$ cat config.mk
export PLATFORM = asap7
export DESIGN_NAME = wb_arbiter_flat
export DESIGN_NICKNAME = d
export VERILOG_FILES = /design/src/rtl/wb_arbiter_if.sv /design/src/rtl/wb_arbiter.sv /design/src/flat_wrapper.sv
export SDC_FILE = /design/constraint.sdc
export NUM_CORES = 1
export LEC_CHECK = 0
export BUFFER_PORTS_ARGS = -buffer_cell BUFx2_ASAP7_75t_R
export CAP_MARGIN = 20
export CORE_MARGIN = 1
export CORE_UTILIZATION = 50
export CORNER = BC
export CTS_BUF_LIST = BUFx16f_ASAP7_75t_R
export DETAILED_ROUTE_END_ITERATION = 7
export GPL_TIMING_DRIVEN = 0
export PLACE_DENSITY = 0.75
export SLEW_MARGIN = 30
export SYNTH_ARGS = -nofsm -noshare
export SYNTH_HDL_FRONTEND = slang
export SYNTH_SLANG_ARGS = --single-unit
$ cat constraint.sdc
# times in ps, capacitances in fF
create_clock -name clk -period 400 [get_ports clk]
set_input_delay 20 -clock clk [delete_from_list [all_inputs] [get_ports clk]]
set_output_delay 20 -clock clk [all_outputs]
set_load 0.5 [all_outputs]
$ cat src/rtl/wb_arbiter_if.sv
// Write-back arbiter bus: MEM-stage request, long-latency result offer and
// the registered register-file write port.
interface wb_arbiter_if;
    // MEM-stage request
    logic        mem_valid;
    logic        mem_wb_en;
    logic        mem_isfloat;
    logic [4:0]  mem_rd;
    logic        mem_is_load;
    logic [2:0]  mem_funct3;
    logic [1:0]  mem_addr_lo;
    logic [31:0] mem_alu_result;
    logic [31:0] mem_load_data;
    logic        mem_stall;

    // Long-latency (div/FP) result handshake
    logic        ll_valid;
    logic        ll_ready;
    logic        ll_isfloat;
    logic [4:0]  ll_rd;
    logic [31:0] ll_result;

    // Register-file write port
    logic        WBctl;
    logic        isfloat_rd;
    logic [4:0]  rd;
    logic [31:0] val3;

    modport master (
        output mem_valid, mem_wb_en, mem_isfloat, mem_rd, mem_is_load, mem_funct3,
               mem_addr_lo, mem_alu_result, mem_load_data,
               ll_valid, ll_isfloat, ll_rd, ll_result,
        input  mem_stall, ll_ready, WBctl, isfloat_rd, rd, val3
    );

    modport slave (
        input  mem_valid, mem_wb_en, mem_isfloat, mem_rd, mem_is_load, mem_funct3,
               mem_addr_lo, mem_alu_result, mem_load_data,
               ll_valid, ll_isfloat, ll_rd, ll_result,
        output mem_stall, ll_ready, WBctl, isfloat_rd, rd, val3
    );
endinterface

$ cat src/rtl/wb_arbiter.sv
// Write-back arbiter: merges MEM-stage writes with long-latency results that
// are buffered in a small in-order FIFO. One register-file write per cycle,
// with WAW ordering against buffered results and a starvation-forced drain.
module wb_arbiter #(
    parameter int unsigned LL_DEPTH   = 2,  // 2 or 4
    parameter int unsigned STARVE_MAX = 4
) (
    input logic        clk,
    input logic        rst,      // synchronous, active-low
    wb_arbiter_if.slave io_bus
);
    localparam int unsigned PW = $clog2(LL_DEPTH);
    localparam int unsigned CW = PW + 1;
    localparam int unsigned SW = $clog2(STARVE_MAX + 1);
    localparam logic [CW-1:0] FullCount   = CW'(LL_DEPTH);
    localparam logic [SW-1:0] StarveLimit = SW'(STARVE_MAX);

    // FIFO storage and control
    logic          r_fifo_isfloat [LL_DEPTH];
    logic [4:0]    r_fifo_rd      [LL_DEPTH];
    logic [31:0]   r_fifo_data    [LL_DEPTH];
    logic [PW-1:0] r_wr_ptr;
    logic [PW-1:0] r_rd_ptr;
    logic [CW-1:0] r_count;
    logic [SW-1:0] r_starve;

    // Registered write port
    logic          r_wbctl;
    logic          r_isfloat_rd;
    logic [4:0]    r_rd;
    logic [31:0]   r_val3;

    logic          w_full;
    logic          w_empty;
    logic          w_pipe_req;
    logic          w_ll_req;
    logic          w_ll_ready;
    logic          w_enq;
    logic          w_deq;
    logic          w_waw;
    logic          w_starve;
    logic          w_stall_any;
    logic          w_issue_pipe;
    logic [PW-1:0] w_off;
    logic [31:0]   w_sh_b;
    logic [31:0]   w_sh_h;
    logic [31:0]   w_pipe_val;

    assign w_full  = (r_count == FullCount);
    assign w_empty = (r_count == '0);

    // Integer x0 writes are dropped everywhere, so they never request.
    assign w_pipe_req = io_bus.mem_valid & io_bus.mem_wb_en &
                        ~(~io_bus.mem_isfloat & (io_bus.mem_rd == 5'd0));
    assign w_ll_req   = ~(~io_bus.ll_isfloat & (io_bus.ll_rd == 5'd0));

    assign w_ll_ready = rst & ~w_full;
    assign w_enq      = io_bus.ll_valid & w_ll_ready & w_ll_req;

    // Counter only reaches the limit while full with the pipeline winning.
    assign w_starve     = w_pipe_req & (r_starve == StarveLimit);
    assign w_stall_any  = w_waw | w_starve;
    assign w_issue_pipe = w_pipe_req & ~w_stall_any;
    assign w_deq        = ~w_empty & (w_stall_any | ~w_pipe_req);

    assign io_bus.ll_ready   = w_ll_ready;
    assign io_bus.mem_stall  = rst & io_bus.mem_valid & w_stall_any;
    assign io_bus.WBctl      = r_wbctl;
    assign io_bus.isfloat_rd = r_isfloat_rd;
    assign io_bus.rd         = r_rd;
    assign io_bus.val3       = r_val3;

    // WAW detect: pipeline destination matches any occupied FIFO slot.
    always_comb begin
        w_waw = 1'b0;
        w_off = '0;
        for (int j = 0; j < LL_DEPTH; j++) begin
            w_off = PW'(j) - r_rd_ptr;
            if (({1'b0, w_off} < r_count) &&
                (r_fifo_isfloat[j] == io_bus.mem_isfloat) &&
                (r_fifo_rd[j] == io_bus.mem_rd)) begin
                w_waw = 1'b1;
            end
        end
        w_waw = w_waw & w_pipe_req;
    end

    // Pipeline result: load alignment/extension or the ALU value.
    always_comb begin
        w_sh_b = io_bus.mem_load_data >> {io_bus.mem_addr_lo, 3'b000};
        w_sh_h = io_bus.mem_load_data >> {io_bus.mem_addr_lo[1], 4'b0000};
        w_pipe_val = io_bus.mem_alu_result;
        if (io_bus.mem_is_load) begin
            if (io_bus.mem_isfloat) begin
                w_pipe_val = io_bus.mem_load_data;
            end else begin
                case (io_bus.mem_funct3)
                    3'b000:  w_pipe_val = {{24{w_sh_b[7]}}, w_sh_b[7:0]};
                    3'b001:  w_pipe_val = {{16{w_sh_h[15]}}, w_sh_h[15:0]};
                    3'b100:  w_pipe_val = {24'd0, w_sh_b[7:0]};
                    3'b101:  w_pipe_val = {16'd0, w_sh_h[15:0]};
                    default: w_pipe_val = io_bus.mem_load_data;
                endcase
            end
        end
    end

    // FIFO pointers, fill count and starvation counter.
    always_ff @(posedge clk) begin
        if (!rst) begin
            r_wr_ptr <= '0;
            r_rd_ptr <= '0;
            r_count  <= '0;
            r_starve <= '0;
            for (int j = 0; j < LL_DEPTH; j++) begin
                r_fifo_isfloat[j] <= 1'b0;
                r_fifo_rd[j]      <= 5'd0;
                r_fifo_data[j]    <= 32'd0;
            end
        end else begin
            if (w_enq) begin
                r_fifo_isfloat[r_wr_ptr] <= io_bus.ll_isfloat;
                r_fifo_rd[r_wr_ptr]      <= io_bus.ll_rd;
                r_fifo_data[r_wr_ptr]    <= io_bus.ll_result;
                r_wr_ptr                 <= r_wr_ptr + PW'(1);
            end
            if (w_deq) begin
                r_rd_ptr <= r_rd_ptr + PW'(1);
            end
            case ({w_enq, w_deq})
                2'b10:   r_count <= r_count + CW'(1);
                2'b01:   r_count <= r_count - CW'(1);
                default: r_count <= r_count;
            endcase
            if (w_deq || !w_full) begin
                r_starve <= '0;
            end else if (r_starve != StarveLimit) begin
                r_starve <= r_starve + SW'(1);
            end
        end
    end

    // Registered write port: FIFO head on drain, else the pipeline request.
    always_ff @(posedge clk) begin
        if (!rst) begin
            r_wbctl      <= 1'b0;
            r_isfloat_rd <= 1'b0;
            r_rd         <= 5'd0;
            r_val3       <= 32'd0;
        end else if (w_deq) begin
            r_wbctl      <= 1'b1;
            r_isfloat_rd <= r_fifo_isfloat[r_rd_ptr];
            r_rd         <= r_fifo_rd[r_rd_ptr];
            r_val3       <= r_fifo_data[r_rd_ptr];
        end else if (w_issue_pipe) begin
            r_wbctl      <= 1'b1;
            r_isfloat_rd <= io_bus.mem_isfloat;
            r_rd         <= io_bus.mem_rd;
            r_val3       <= w_pipe_val;
        end else begin
            r_wbctl      <= 1'b0;
            r_isfloat_rd <= 1'b0;
            r_rd         <= 5'd0;
            r_val3       <= 32'd0;
        end
    end
endmodule

$ cat src/flat_wrapper.sv
// flat-port wrapper written by rule: the top's interface ports become plain ports
module wb_arbiter_flat 
#(
    parameter int unsigned LL_DEPTH   = 2,           
    parameter int unsigned STARVE_MAX = 4
)
  (clk, rst, io_bus_mem_valid, io_bus_mem_wb_en, io_bus_mem_isfloat, io_bus_mem_rd, io_bus_mem_is_load, io_bus_mem_funct3, io_bus_mem_addr_lo, io_bus_mem_alu_result, io_bus_mem_load_data, io_bus_ll_valid, io_bus_ll_isfloat, io_bus_ll_rd, io_bus_ll_result, io_bus_mem_stall, io_bus_ll_ready, io_bus_WBctl, io_bus_isfloat_rd, io_bus_rd, io_bus_val3);
  wb_arbiter_if io_bus_i ();
  input logic clk;
  input logic rst;
  input wire logic [$bits(io_bus_i.mem_valid)-1:0] io_bus_mem_valid;
  input wire logic [$bits(io_bus_i.mem_wb_en)-1:0] io_bus_mem_wb_en;
  input wire logic [$bits(io_bus_i.mem_isfloat)-1:0] io_bus_mem_isfloat;
  input wire logic [$bits(io_bus_i.mem_rd)-1:0] io_bus_mem_rd;
  input wire logic [$bits(io_bus_i.mem_is_load)-1:0] io_bus_mem_is_load;
  input wire logic [$bits(io_bus_i.mem_funct3)-1:0] io_bus_mem_funct3;
  input wire logic [$bits(io_bus_i.mem_addr_lo)-1:0] io_bus_mem_addr_lo;
  input wire logic [$bits(io_bus_i.mem_alu_result)-1:0] io_bus_mem_alu_result;
  input wire logic [$bits(io_bus_i.mem_load_data)-1:0] io_bus_mem_load_data;
  input wire logic [$bits(io_bus_i.ll_valid)-1:0] io_bus_ll_valid;
  input wire logic [$bits(io_bus_i.ll_isfloat)-1:0] io_bus_ll_isfloat;
  input wire logic [$bits(io_bus_i.ll_rd)-1:0] io_bus_ll_rd;
  input wire logic [$bits(io_bus_i.ll_result)-1:0] io_bus_ll_result;
  output wire logic [$bits(io_bus_i.mem_stall)-1:0] io_bus_mem_stall;
  output wire logic [$bits(io_bus_i.ll_ready)-1:0] io_bus_ll_ready;
  output wire logic [$bits(io_bus_i.WBctl)-1:0] io_bus_WBctl;
  output wire logic [$bits(io_bus_i.isfloat_rd)-1:0] io_bus_isfloat_rd;
  output wire logic [$bits(io_bus_i.rd)-1:0] io_bus_rd;
  output wire logic [$bits(io_bus_i.val3)-1:0] io_bus_val3;
  assign io_bus_i.mem_valid = io_bus_mem_valid;
  assign io_bus_i.mem_wb_en = io_bus_mem_wb_en;
  assign io_bus_i.mem_isfloat = io_bus_mem_isfloat;
  assign io_bus_i.mem_rd = io_bus_mem_rd;
  assign io_bus_i.mem_is_load = io_bus_mem_is_load;
  assign io_bus_i.mem_funct3 = io_bus_mem_funct3;
  assign io_bus_i.mem_addr_lo = io_bus_mem_addr_lo;
  assign io_bus_i.mem_alu_result = io_bus_mem_alu_result;
  assign io_bus_i.mem_load_data = io_bus_mem_load_data;
  assign io_bus_i.ll_valid = io_bus_ll_valid;
  assign io_bus_i.ll_isfloat = io_bus_ll_isfloat;
  assign io_bus_i.ll_rd = io_bus_ll_rd;
  assign io_bus_i.ll_result = io_bus_ll_result;
  assign io_bus_mem_stall = io_bus_i.mem_stall;
  assign io_bus_ll_ready = io_bus_i.ll_ready;
  assign io_bus_WBctl = io_bus_i.WBctl;
  assign io_bus_isfloat_rd = io_bus_i.isfloat_rd;
  assign io_bus_rd = io_bus_i.rd;
  assign io_bus_val3 = io_bus_i.val3;
  wb_arbiter #(.LL_DEPTH(LL_DEPTH), .STARVE_MAX(STARVE_MAX)) u_core (.clk(clk), .rst(rst), .io_bus(io_bus_i));
endmodule
==> results.md, run 1 <==
- The largest buffer count on any clock path is 2.
- Ranked by instance count, the synthesized netlist is headed by AO21x1_ASAP7_75t_R, INVx1_ASAP7_75t_R, DFFHQNx1_ASAP7_75t_R.
- In this run the remaining antenna-violating nets after routing total 0.
- The final weighted congestion of routability-driven global placement is ~0.67.
- The number of DRC violations after detailed routing is 0.
- The maximum cell stage delay along the critical path is 45 ps.
- After synthesis, the share of flip-flops with an asynchronous set or reset is 0%.
- The horizontal die dimension is approximately 16 um.
- Among all cell types in the netlist, the one instantiated most often is AO21x1_ASAP7_75t_R.
- The area share of the largest cell type after synthesis is 39.3%.
- The CTS tree is built.
- The number of sinks on the clock net is around 120.
- The share of total power dissipated in the clock network is a little under half.
- The number of buffers and inverters on the critical path is 1.
- Measured against its own limit, the worst slew margin works out to roughly 83%.
- Net switching is approximately a quarter of the power.
- Grouping stages by cell kind, the critical path spends the most delay in simple AND/OR/NAND/NOR gates.
- VDD sags by at most 4.95 mV.
- Of the total power, registers draw about a third.
- Sorting the synthesized cells by area gives the leading types as DFFHQNx1_ASAP7_75t_R, AO21x1_ASAP7_75t_R, AND3x1_ASAP7_75t_R, INVx1_ASAP7_75t_R, AO32x1_ASAP7_75t_R.
- The number of top-level pins is 160.
- The master cell of the clock root buffer is BUFx16f_ASAP7_75t_R.
- The number of pins exceeding their max-slew limit in the final report is 0.
- Setup violations remaining at the end of the flow were counted as 0.
- The final route contains roughly 8100 vias.
- 0 antenna diodes ended up in the layout.
- The top fanout value on the critical path is 3.
- The multi-input logic area is 44.6 um2.
- Row generation in the floorplan step produced 49 rows.
- Averaged over all synthesized cells, the footprint is roughly 0.12 um2.
- The worst clock skew is around 11 ps.
- Across the whole layout, storage elements account for roughly 36 um2.
- The number of global-route vias before repair is between 7000 and 8000.
- The internal portion of the total power is approximately 1100 uW.
- The capturing element type of the critical path is an output port.
- The overall power after layout is ~1500 uW.
- The post-synthesis sequential area ratio is roughly two fifths.
- The power density over cell area is 12900 nW/um2.
- STA puts the critical path data required time at between 300 and 400 ps.
- Global routing used between 10% and 20% of the available tracks across all layers.
- Walking the worst path, the cells encountered are XNOR2x2 -> OR4x1 -> OR3x1 -> NAND2x1 -> AND3x1 -> BUFx2.
- The H-tree depth is 4.
- The slowest cell on the critical path is DFFHQNx1_ASAP7_75t_R.
- For this block, wires on M2 add up to around 910 um.
- Post-CTS timing repair inserted 0 buffers for setup.
- The vertical extent of the die is around 16 um.
- The switching component of the power is 391 uW.
- The total global routing overflow is 0.
- After detailed routing, the average wire length per cell comes to between 2 and 2.5 um.
- In this run the standard cell core region covers 178 um2.
- Counting I/O delays and the setup requirement, the final critical path takes ~240 ps.
- The gate count after technology mapping is 760.
- The top flip-flop cell by instance count after synthesis is DFFHQNx1_ASAP7_75t_R.
- The count of final hold-check violations is 0.
- The flip-flop and latch count after synthesis is approximately 120.
- The worst setup path is of the register to output port kind.
- Combinational cells account for about a fifth of the total power.
- After clock tree synthesis, the clock-pin slew on the worst setup and hold paths is approximately 9 ps.
- The type of element launching the critical path is a register.
- Dividing the detail-routed via count by the number of cells gives around 7.2.
- The post-cts resize count is 0.
- The transition time of the tightest slew-check pin is around 55 ps.
- Max-cap violations in this run came to 0.
- After detailed routing, the M4 layer carries between 300 and 400 um of wire.
- The final layout contains routed wiring with a total length of between 2000 and 2500 um.
- The number of buffers inserted during clock tree synthesis is 17.
- The worst endpoint data arrival time is 222 ps.
- In the final timing run, aggregate negative setup slack is 0 ps.
- The number of distinct library cells after synthesis is 35.
- Static timing analysis puts the maximum clock frequency at 4130 MHz.
- The initial utilization of the core area, before any placement, comes to 51.3%.
- The placed cell count is between 1000 and 1500.
- The class of the tightest hold or removal check is input port to register.
- The cell area after technology mapping is roughly 90 um2.
- Before antenna repair, the detailed router went through 4 iterations.
- The synthesized design spends more area on one cell type than any other, namely DFFHQNx1_ASAP7_75t_R.
- The Yosys warning count is 1.
- The number of nets handed over by synthesis was between 800 and 900.
- The flow ran to the end, and the final reports show no timing, DRC or antenna violations.
- The count of buffers added on input and output ports is between 150 and 200.
- Entering global routing, the biggest net connects 17 pins.
- The first-iteration detailed-routing DRC count is 209.
- Clock latency on the worst-skew pair, taken at its later pin, is roughly 50 ps.
- The total die area is roughly 240 um2.
- The wire-length estimate of the detail-placed layout is 1800 um.
- The M3 routed wirelength is around 1100 um.
- The analysis attributes to cell leakage a power of just under 0.08 uW.
- Buffers inserted to repair hold after CTS numbered 54.
- The first-pass GRT wire length is ~3700 um.
- From synthesis to final layout, the design area changed by 30.5%.
- Setup repair after global routing left no endpoint under its margin.
- The finished layout holds 1130 standard cells, fillers aside.
- The total number of nets in the final design is between 1000 and 1500.
- The number of fill cells in the layout is around 900.
- After layout, the worst path uses 60.6% of the clock period.
- The share of layout cells above drive strength 1 is 41.9%.
## path summary, 6_finish.rpt
check / startpoint / endpoint / slack [ps] / cells after the start
min reg2reg: u_core.r_fifo_data[0][15]$_SDFFCE_PN0P_ / u_core.io_bus.val3[15]$_SDFF_PN0_ / 43 / 2
min: io_bus_mem_alu_result[18] / u_core.io_bus.val3[18]$_SDFF_PN0_ / 0.2 / 3
max: u_core.r_fifo_rd[0][4]$_SDFFCE_PN0P_ / io_bus_mem_stall / 158 / 6
max reg2reg: u_core.r_fifo_rd[0][4]$_SDFFCE_PN0P_ / u_core.io_bus.val3[2]$_SDFF_PN0_ / 162 / 7
## placed cells by master, fill, tap and decap left out, types with 2 or more instances in the layout
| master | synthesis | routed |
|---|---|---|
| OA22x2_ASAP7_75t_R | 8 | 8 |
| OA21x2_ASAP7_75t_R | 6 | 6 |
| AO211x2_ASAP7_75t_R | 2 | 2 |
| OR2x2_ASAP7_75t_R | 18 | 18 |
| BUFx12f_ASAP7_75t_R | 3 | 3 |
| AO21x2_ASAP7_75t_R | 10 | 10 |
| INVx2_ASAP7_75t_R | 2 | 6 |
| DFFHQNx1_ASAP7_75t_R | 123 | 123 |
| AO21x1_ASAP7_75t_R | 134 | 134 |
| OR3x1_ASAP7_75t_R | 6 | 6 |
| OR4x1_ASAP7_75t_R | 4 | 4 |
| AND4x1_ASAP7_75t_R | 3 | 3 |
| BUFx16f_ASAP7_75t_R | 0 | 21 |
| AO22x2_ASAP7_75t_R | 2 | 2 |
| XNOR2x2_ASAP7_75t_R | 12 | 12 |
| AND2x2_ASAP7_75t_R | 16 | 16 |
| AO22x1_ASAP7_75t_R | 2 | 2 |
| XOR2x2_ASAP7_75t_R | 3 | 3 |
| OA211x2_ASAP7_75t_R | 9 | 9 |
| AO32x2_ASAP7_75t_R | 11 | 11 |
| BUFx3_ASAP7_75t_R | 12 | 12 |
| NOR2x1_ASAP7_75t_R | 28 | 28 |
| BUFx2_ASAP7_75t_R | 41 | 282 |
| AO221x1_ASAP7_75t_R | 15 | 15 |
| AND3x1_ASAP7_75t_R | 91 | 91 |
| AO32x1_ASAP7_75t_R | 28 | 28 |
| NAND2x1_ASAP7_75t_R | 36 | 36 |
| INVx3_ASAP7_75t_R | 0 | 5 |
| INVx1_ASAP7_75t_R | 127 | 128 |
## flip-flops by register name, indices dropped and copies added, names as in the netlist, named ones only
register	cells
u_core.r_count	2
u_core.r_fifo_rd	10
u_core.io_bus.rd	5
u_core.r_starve	3
u_core.r_fifo_data	64
u_core.io_bus.val3	32
u_core.r_fifo_isfloat	2
u_core.io_bus.isfloat_rd	1
u_core.r_wr_ptr	1
u_core.io_bus.WBctl	1
u_core.r_rd_ptr	1
## worst register-to-register path, stage delays in order (launching register included)
cell,delay (ps)
DFFHQNx1_ASAP7_75t_R,45
XNOR2x2_ASAP7_75t_R,29
OR4x1_ASAP7_75t_R,31
OA31x2_ASAP7_75t_R,24
AND3x2_ASAP7_75t_R,23
BUFx3_ASAP7_75t_R,25
OA211x2_ASAP7_75t_R,30
AO21x2_ASAP7_75t_R,20
## power by group through the flow
stage | logic [uW] | registers [uW] | clock network (uW)
detailed placement | 270 | 536 | 0
global route | 303 | 525 | 737
global placement | 270 | 535 | 0
finish | 292 | 524 | 719
floorplan | 198 | 534 | 0
CTS | 283 | 525 | 718
## cells by family (layout without fill, tap and decap cells)
| kind of cell | count (synthesis) | after routing | share of synthesized area (%) |
|---|---|---|---|
| and+or+nand+nor | 206 | 206 | 20.2 |
| xor gates and xnor gates | 15 | 15 | 2.64 |
| DFF | 123 | 123 | 39.3 |
| AOI/OAI and AO/OA | 229 | 229 | 26.1 |
| buffers and inverters | 187 | 459 | 11.8 |
## per-stage QoR
step                instance area (um2)  setup slack [ps]  utilization, %  hold slack (ps)
CTS                                 117               160            65.7           0.0246
global route                        119               155            66.9            0.171
floorplan                          91.2               186               -             22.6
detailed placement                  105               172            59.3             36.8
global placement                    105               173            59.3             36.8
finish                              119               158            66.9            0.162
## layer usage
metal  GRT usage (%)  vias up  part of all wire, %
M7                 0        -                    0
M6                 0        0                0.040
M5              4.42        2                  4.7
M4              3.59      117                   13
M3              22.7      708                   45
M2              28.3     4157                   37
M1                 -     3098                    -
## final cells by class
| type | instances | share of cell area, % |
|---|---|---|
| multi-input combinational | 450 | 37.5 |
| sequential | 123 | 30.1 |
| timing repair buffer | 241 | 14.8 |
| clock buffer | 21 | 5.66 |
| inverter | 129 | 4.76 |
| buffer | 58 | 4.27 |
| tap | 98 | 2.40 |
| clock inverter | 10 | 0.539 |
Note: power is estimated with default switching activity, not from simulation.
==> inputs of run 2 (changes only) <==
--- a/config.mk
+++ b/config.mk
@@ -13,7 +13,7 @@
 export CTS_BUF_LIST = BUFx16f_ASAP7_75t_R
 export DETAILED_ROUTE_END_ITERATION = 7
 export GPL_TIMING_DRIVEN = 0
-export PLACE_DENSITY = 0.75
+export PLACE_DENSITY = 0.78
 export SLEW_MARGIN = 30
 export SYNTH_ARGS = -nofsm -noshare
 export SYNTH_HDL_FRONTEND = slang
==> constraint.sdc (replaced) <==
# times in ps, capacitances in fF
create_clock -name clk -period 220 [get_ports clk]
set_input_delay 11 -clock clk [delete_from_list [all_inputs] [get_ports clk]]
set_output_delay 11 -clock clk [all_outputs]
set_load 0.5 [all_outputs]
==> results.md, run 2 (synthesis gave the netlist of run 1 again) <==
- The floorplan step defined a die boundary enclosing about 240 um2.
- The total number of vias is just over 8000.
- The highest attainable clock frequency is roughly 4500 MHz.
- The clock net in this run drives a total of about 120 sinks.
- Before antenna repair, the detailed router went through 4 iterations.
- In this run the cell area measured after placement is about 110 um2.
- Counting instances, the worst hold path has a depth of 3.
- The path type of the worst setup path is register to output port.
- For the pin with the worst max-slew slack, the measured transition is between 50 and 60 ps.
- Across every metal layer, demand over resource in global routing totals 12.4%.
- STA classifies the critical path endpoint as an output port.
- For the final database, setup skew stands at about 5.2 ps.
- The flop-to-flop setup slack is -0.5 ps.
- The layout overhead on the synthesized area is 35.7%.
- The beginning of the worst register-to-register path is u_core.r_fifo_rd[1][1]$_SDFFCE_PN0P_.
- The register with the most flip-flops in the layout has 64 of them.
- Walking the worst path, the cells encountered are XNOR2x2 -> OR4x1 -> OA22x2 -> NAND2x1 -> AND3x1 -> BUFx3.
- The core region area is approximately 180 um2.
- From bottom edge to top edge, the die measures approximately 16 um.
- The type of element launching the critical path is a register.
- The count of antenna diodes in the layout is 0.
- The slowest cell on the critical path is DFFHQNx1_ASAP7_75t_R.
- IR analysis of the VDD net gives a maximum drop of about 8.3 mV.
- Summed over all cells, the static leakage comes to slightly above 0.08 uW.
- The worst pin sits at a relative slew slack of 82.4%.
- Summing all non-filler instances in the final layout gives an area of roughly 120 um2.
- Entering global routing, the biggest net connects 17 pins.
- In this run the tool buffered the top-level ports with about 160 buffer cells.
- The capture endpoint of the worst hold path is u_core.io_bus.val3[26]$_SDFF_PN0_.
- The tightest min-delay check is of the input port to register type.
- The clock passes through at most 2 buffers.
- The flow ran to the end, but the final reports show violations.
- The count of final hold-check violations is 0.
- The H-tree depth is 4.
- The number of global-route vias before repair is between 7000 and 8000.
- Across all setup checks in the final design, the least slack found is -1.90 ps.
- The congestion estimate from routability-driven global placement came to approximately 0.66.
- Counting I/O delays and the setup requirement, the final critical path takes about 220 ps.
- In the final layout, the multi-input gates occupy between 40 and 50 um2.
- The power density over cell area is 23100 nW/um2.
- In the final layout, the share of cells above drive strength 1 is about 45%.
- Clock-pin slew was measured on the worst setup and hold paths at between 9 and 10 ps.
- The most frequent standard cell in the layout excluding fill and tap cells is BUFx2_ASAP7_75t_R.
- The first global-routing pass estimated 3800 um of wire.
- The number of top-level pins is 160.
- The routed wirelength normalized by instance count is roughly 2.1 um.
- The worst endpoint data arrival time is around 210 ps.
- Of the available clock period, the critical path in the final layout requires 101%.
- The half-perimeter wire length after placement is ~1800 um.
- Counting tap cells, the placed design contains a total of between 1000 and 1500 instances.
- Using the TritonRoute via totals, the vias-per-cell ratio works out to approximately 7.0.
- After the first detailed-routing iteration, the DRC count stood at 267.
- The checks that failed: setup timing.
- Ranked by flip-flop count, first place goes to u_core.r_fifo_data.
- The reported max-cap violation count is 0.
- The insertion delay to the later sink of the worst-skew pair is ~47 ps.
- In this run the most critical hold path is launched from io_bus_mem_load_data[26].
- The final setup violation count is 5.
- The top fanout value on the critical path is 5.
- The number of DRC violations after detailed routing is 0.
- The number of buffers inserted during clock tree synthesis is 17.
- Summed over all layers, the global routing overflow is 0.
- The detail route stage leaves a number of antenna-violating nets equal to 0.
- The length in cells of the worst reg-to-reg path is 7.
- For this configuration, the core starts out at a cell density of between 50% and 60%.
- Registers take between 30 and 40 um2.
- The finished layout holds 1189 standard cells, fillers aside.
- The endpoint identified for the worst register-to-register timing path is u_core.io_bus.val3[3]$_SDFF_PN0_.
- In the layout the commonest cells are BUFx2_ASAP7_75t_R, AO21x1_ASAP7_75t_R, INVx1_ASAP7_75t_R.
- Setup repair after global routing could not meet its margin everywhere.
- The number of fill cells in the layout is 900.
- The final layout contains 1197 nets.
- The number of pins exceeding their max-slew limit in the final report is 0.
- The maximum cell stage delay along the critical path is a little over 40 ps.
- The worst path required time is 209 ps.
- After detailed routing, the total wire length is roughly 2500 um.
- CTS placed an instance of BUFx16f_ASAP7_75t_R at the clock tree root.
- The floorplan has 49 rows.
- The horizontal die dimension is ~16 um.
- The CTS tree is built.
run 2: changes by cell type in the layout (fill, tap and decap cells not counted), sizes merged:
cell,change
BUF,+58
INV,+1
run 2: worst max-delay path, delay by kind of cell (launching register included):
family | cells | cell delay, ps
buffers and inverters | 1 | 13
DFF | 1 | 40
and+or+nand+nor | 3 | 57
AOI/OAI and AO/OA | 1 | 26
xor gates and xnor gates | 1 | 27
run 2: cell type report:
class                   instances  area share, %
inverters                     129           4.58
clock buffers                  21           5.44
repair buffers                299           17.8
flip-flops and latches        123           29.0
plain buffers                  58           4.12
multi-input cells             450           36.0
clock inverters                11          0.730
well taps                      98           2.31
run 2: power by group:
part / switching, uW / total, uW / internal, uW
logic: 271 / 560 / 288
clock network: 449 / 1350 / 896
registers: 24.0 / 951 / 927
run 2: worst max path at each step:
stage | from | to | slack [ps] | cells after the start
3_3_place_gp | u_core.r_count[0]$_SDFFE_PN0P_ | u_core.io_bus.val3[13]$_SDFF_PN0_ | -4 | 9
6_report | u_core.r_fifo_rd[1][1]$_SDFFCE_PN0P_ | io_bus_mem_stall | -2 | 6
4_1_cts | u_core.r_fifo_rd[1][1]$_SDFFCE_PN0P_ | io_bus_mem_stall | -2 | 6
2_1_floorplan | u_core.r_fifo_rd[0][4]$_SDFFCE_PN0P_ | u_core.io_bus.val3[15]$_SDFF_PN0_ | 6 | 8
3_5_place_dp | u_core.r_fifo_rd[1][0]$_SDFFCE_PN0P_ | u_core.io_bus.val3[10]$_SDFF_PN0_ | -5 | 8
5_1_grt | u_core.r_fifo_rd[0][1]$_SDFFCE_PN0P_ | io_bus_mem_stall | -6 | 6
run 2: layer usage:
| layer | track usage, % | routed length, um | up-vias |
|---|---|---|---|
| M7 | 0 | 1 | - |
| M6 | 0 | 0 | 2 |
| M5 | 3.96 | 105 | 2 |
| M4 | 4.14 | 351 | 109 |
| M3 | 24.1 | 1150 | 753 |
| M2 | 28.3 | 864 | 4224 |
| M1 | - | - | 3215 |
run 2: per-stage QoR:
step                power, uW  worst slack [ps]  hold slack (ps)  utilization (%)  TNS [ps]
floorplan                1330              6.06             13.6                -         0
CTS                      2850             -1.89            0.556             69.4     -1.91
finish                   2860             -1.90             1.37             69.6     -2.91
global placement         1460             -4.13             27.7             59.3     -51.7
detailed placement       1460             -5.26             27.8             59.3     -70.4
global route             2910             -5.74            0.920             69.6     -29.2
run 2: what timing repair did:
action,in CTS,in global routing
setup buffers,10,4
gates resized for setup,1,1
setup endpoints to repair,17,17
hold buffers,129,0
pin swaps,9,0
hold endpoints to repair,113,0
gates cloned,0,0
==> inputs of run 3 (changes only) <==
--- a/config.mk
+++ b/config.mk
@@ -10,7 +10,7 @@
 export CORE_MARGIN = 1
 export CORE_UTILIZATION = 50
 export CORNER = BC
-export CTS_BUF_LIST = BUFx16f_ASAP7_75t_R
+export CTS_BUF_LIST = BUFx8_ASAP7_75t_R BUFx16f_ASAP7_75t_R
 export DETAILED_ROUTE_END_ITERATION = 7
 export GPL_TIMING_DRIVEN = 0
 export PLACE_DENSITY = 0.78
==> results.md, run 3 (synthesis gave the netlist of run 1 again) <==
- For this design the static power due to leakage is around 0.091 uW.
- The largest net degree at the start of global routing is 17.
- The length in cells of the worst reg-to-reg path is 9.
- The total number of nets in the final design is roughly 1300.
- The most critical setup path has its startpoint at u_core.r_fifo_rd[0][2]$_SDFFCE_PN0P_.
- Summed over all nets, wire length on M4 after detailed routing comes to about 420 um.
- The reported max-cap violation count is 0.
- Registers are responsible for 32.5% of the overall power.
- The worst hold slack after final layout is approximately 0.76 ps.
- The number of sinks on the clock net is 123.
- The endpoint identified for the worst register-to-register timing path is u_core.io_bus.val3[15]$_SDFF_PN0_.
- The overall routed net length is around 2800 um.
- After detailed placement, the design holds a cell count of roughly 1000.
- Power spread over the standard cell area amounts to approximately 22000 nW/um2.
- The register with the most flip-flops in the final layout is u_core.r_fifo_data.
- At the pin with the least slew margin, the transition time is between 50 and 60 ps.
- The M3 routed wirelength is between 1000 and 1500 um.
- Of the cells placed in the final design, the portion with a size suffix greater than 1 is between 50% and 60%.
- The initial core utilization is roughly 51%.
- The clock transition at the registers of the reported paths is just under 10 ps.
- Clock latency on the worst-skew pair, taken at its later pin, is around 60 ps.
- Dividing the detail-routed via count by the number of cells gives 7.00.
- The aggregate global-route resource usage is between 10% and 20%.
- The worst slack at placement is -5.26 ps.
- The capturing element type of the critical path is a register.
- The finished layout holds about 1300 standard cells, fillers aside.
- The overall power after layout is ~2900 uW.
- The H-tree generated during clock tree synthesis spans 4 levels.
- Of the total power, the share spent switching nets is between 20% and 30%.
- The slack of the critical path is -14.5 ps.
- In this run the deepest clock path goes through 2 buffers.
- Summed over all nets, the switching power comes to 773 uW.
- The total routed wire length on the M2 layer is ~900 um.
- The number of antenna diodes in the final layout is 0.
- The detail route stage leaves a number of antenna-violating nets equal to 0.
- From bottom edge to top edge, the die measures ~16 um.
- The part of the total power dissipated in the clock network is 45.6%.
- The worst path in the final design needs a cycle of between 200 and 250 ps, including I/O delays and setup.
- The number of global-route vias before repair was between 8000 and 9000.
- Setup repair after global routing could not meet its margin everywhere.
- In this run, CTS created clock tree buffers numbering 17.
- Leaving out fill and tap cells, the most frequent cell in the layout is BUFx2_ASAP7_75t_R.
- The detailed router used layers up to and including M5.
- The number of flip-flops under the largest register name is 64.
- After floorplanning, the core was divided into slightly below 50 placement rows.
- Setup violations remaining at the end of the flow were counted as 33.
- The logic gate share of total power is between 20% and 30%.
- The maximum vdd drop is 8.43 mV.
- The master cell of the clock root buffer is BUFx8_ASAP7_75t_R.
- The first-pass GRT wire length is approximately 4000 um.
- TritonCTS built the clock tree.
- The routed wirelength normalized by instance count is approximately 2.1 um.
- The core region area is 178 um2.
- The path type of the worst setup path is register to register.
- The worst path required time is about 270 ps.
- The internal cell power is between 2000 and 2500 uW.
- The worst endpoint data arrival time is around 280 ps.
- The worst path uses 107% of the clock period.
- In this run the register-to-register setup slack is -15 ps.
- Port buffering added about 160 buffers.
- The highest attainable clock frequency is 4260 MHz.
- The total die area is between 200 and 250 um2.
- For this run the aggregate overflow at the end of global routing stands at 0.
- The worst clock skew is between 6 and 7 ps.
- The total negative slack is -318 ps.
- The final route contains ~9100 vias.
- In the layout the commonest cells are BUFx2_ASAP7_75t_R, AO21x1_ASAP7_75t_R, INVx1_ASAP7_75t_R.
- The run finished, with violations left.
- The class of the tightest hold or removal check is input port to register.
- The number of DRC violations after detailed routing is 0.
- The first-iteration detailed-routing DRC count is roughly 240.
- The beginning of the worst register-to-register path is u_core.r_fifo_rd[0][2]$_SDFFCE_PN0P_.
- The count of final hold-check violations is 0.
- The final reports fail on setup timing.
- From left edge to right edge, the die measures 15.5 um.
- Once detailed placement completed, the half-perimeter wirelength came to 1780 um.
- The worst pin sits at a relative slew slack of 82.6%.
- Compared with the post-synthesis result, the final layout area differs by 47.2%.
- The number of optimization iterations in the first detailed-route pass is 4.
- The capture point of the worst path is u_core.io_bus.val3[15]$_SDFF_PN0_.
- The number of pins exceeding their max-slew limit in the final report is 0.
- STA classifies the critical path startpoint as a register.
- The number of top-level pins is 160.
- The top fanout value on the critical path is 5.
- The final weighted congestion of routability-driven global placement is 0.664.
[run 3: changes by cell type in the layout (fill, tap and decap cells not counted), moves of 2 or more]
cell,previous run,this run
NAND2x1_ASAP7_75t_R,36,34
NAND2x2_ASAP7_75t_R,1,3
BUFx6f_ASAP7_75t_R,1,14
BUFx12f_ASAP7_75t_R,3,8
BUFx2_ASAP7_75t_R,324,427
BUFx3_ASAP7_75t_R,28,23
[run 3: power groups by stage]
stage	Combinational (uW)	Sequential, uW	Clock [uW]
4_1_cts	600	951	1330
3_5_place_dp	489	974	0
5_1_grt	661	953	1360
6_report	641	951	1330
2_1_floorplan	360	971	0
3_3_place_gp	487	973	0
[run 3: worst min-delay path by stage]
stage | slack, ps | start | depth (start not counted) | to
finish | 0.8 | io_bus_mem_rd[2] | 4 | u_core.io_bus.rd[2]$_SDFF_PN0_
global route | 0.7 | io_bus_mem_rd[2] | 4 | u_core.io_bus.rd[2]$_SDFF_PN0_
CTS | -16 | io_bus_mem_rd[1] | 3 | u_core.io_bus.rd[1]$_SDFF_PN0_
detailed placement | 28 | io_bus_ll_result[25] | 2 | u_core.r_fifo_data[1][25]$_SDFFCE_PN0P_
global placement | 28 | io_bus_ll_result[25] | 2 | u_core.r_fifo_data[1][25]$_SDFFCE_PN0P_
floorplan | 14 | io_bus_mem_rd[0] | 1 | u_core.io_bus.rd[0]$_SDFF_PN0_
[run 3: layout make-up]
cell class,count,area [um2]
Timing Repair Buffer,416,31.3
Buffer,58,6.25
Tap cell,98,2.86
Sequential cell,123,35.9
Multi-Input combinational cell,450,44.8
Clock buffer,21,6.59
Inverter,129,5.70
Fill cell,777,43.6
Clock inverter,11,0.904
[run 3: critical path, stage by stage (launching register included)]
cell,delay [ps]
DFFHQNx1_ASAP7_75t_R,41
XNOR2x2_ASAP7_75t_R,28
OR4x1_ASAP7_75t_R,29
BUFx3_ASAP7_75t_R,15
OA31x2_ASAP7_75t_R,21
NAND2x2_ASAP7_75t_R,10
AND3x4_ASAP7_75t_R,22
BUFx12f_ASAP7_75t_R,14
BUFx12f_ASAP7_75t_R,15
AO32x2_ASAP7_75t_R,19
[run 3: metal layers]
layer  vias to the layer above  global-route usage, %
M1                        3449                      -
M2                        4678                   28.9
M3                         902                   26.8
M4                         119                   4.06
M5                           0                   4.10
M6                           0                      0
M7                           -                      0
[run 3: stage by stage]
step | utilization, % | instance area (um2)
detailed placement | 59.3 | 105
floorplan | - | 91.2
finish | 75.5 | 134
CTS | 73.3 | 130
global placement | 59.3 | 105
global route | 75.5 | 134
[run 3: timing repair]
action / in CTS / in global routing
resized for setup: 14 / 36
cloned: 2 / 3
endpoints found under the setup margin: 17 / 90
pin swaps: 8 / 6
setup buffers: 13 / 5
endpoints found under the hold margin: 115 / 16
hold buffers: 213 / 24
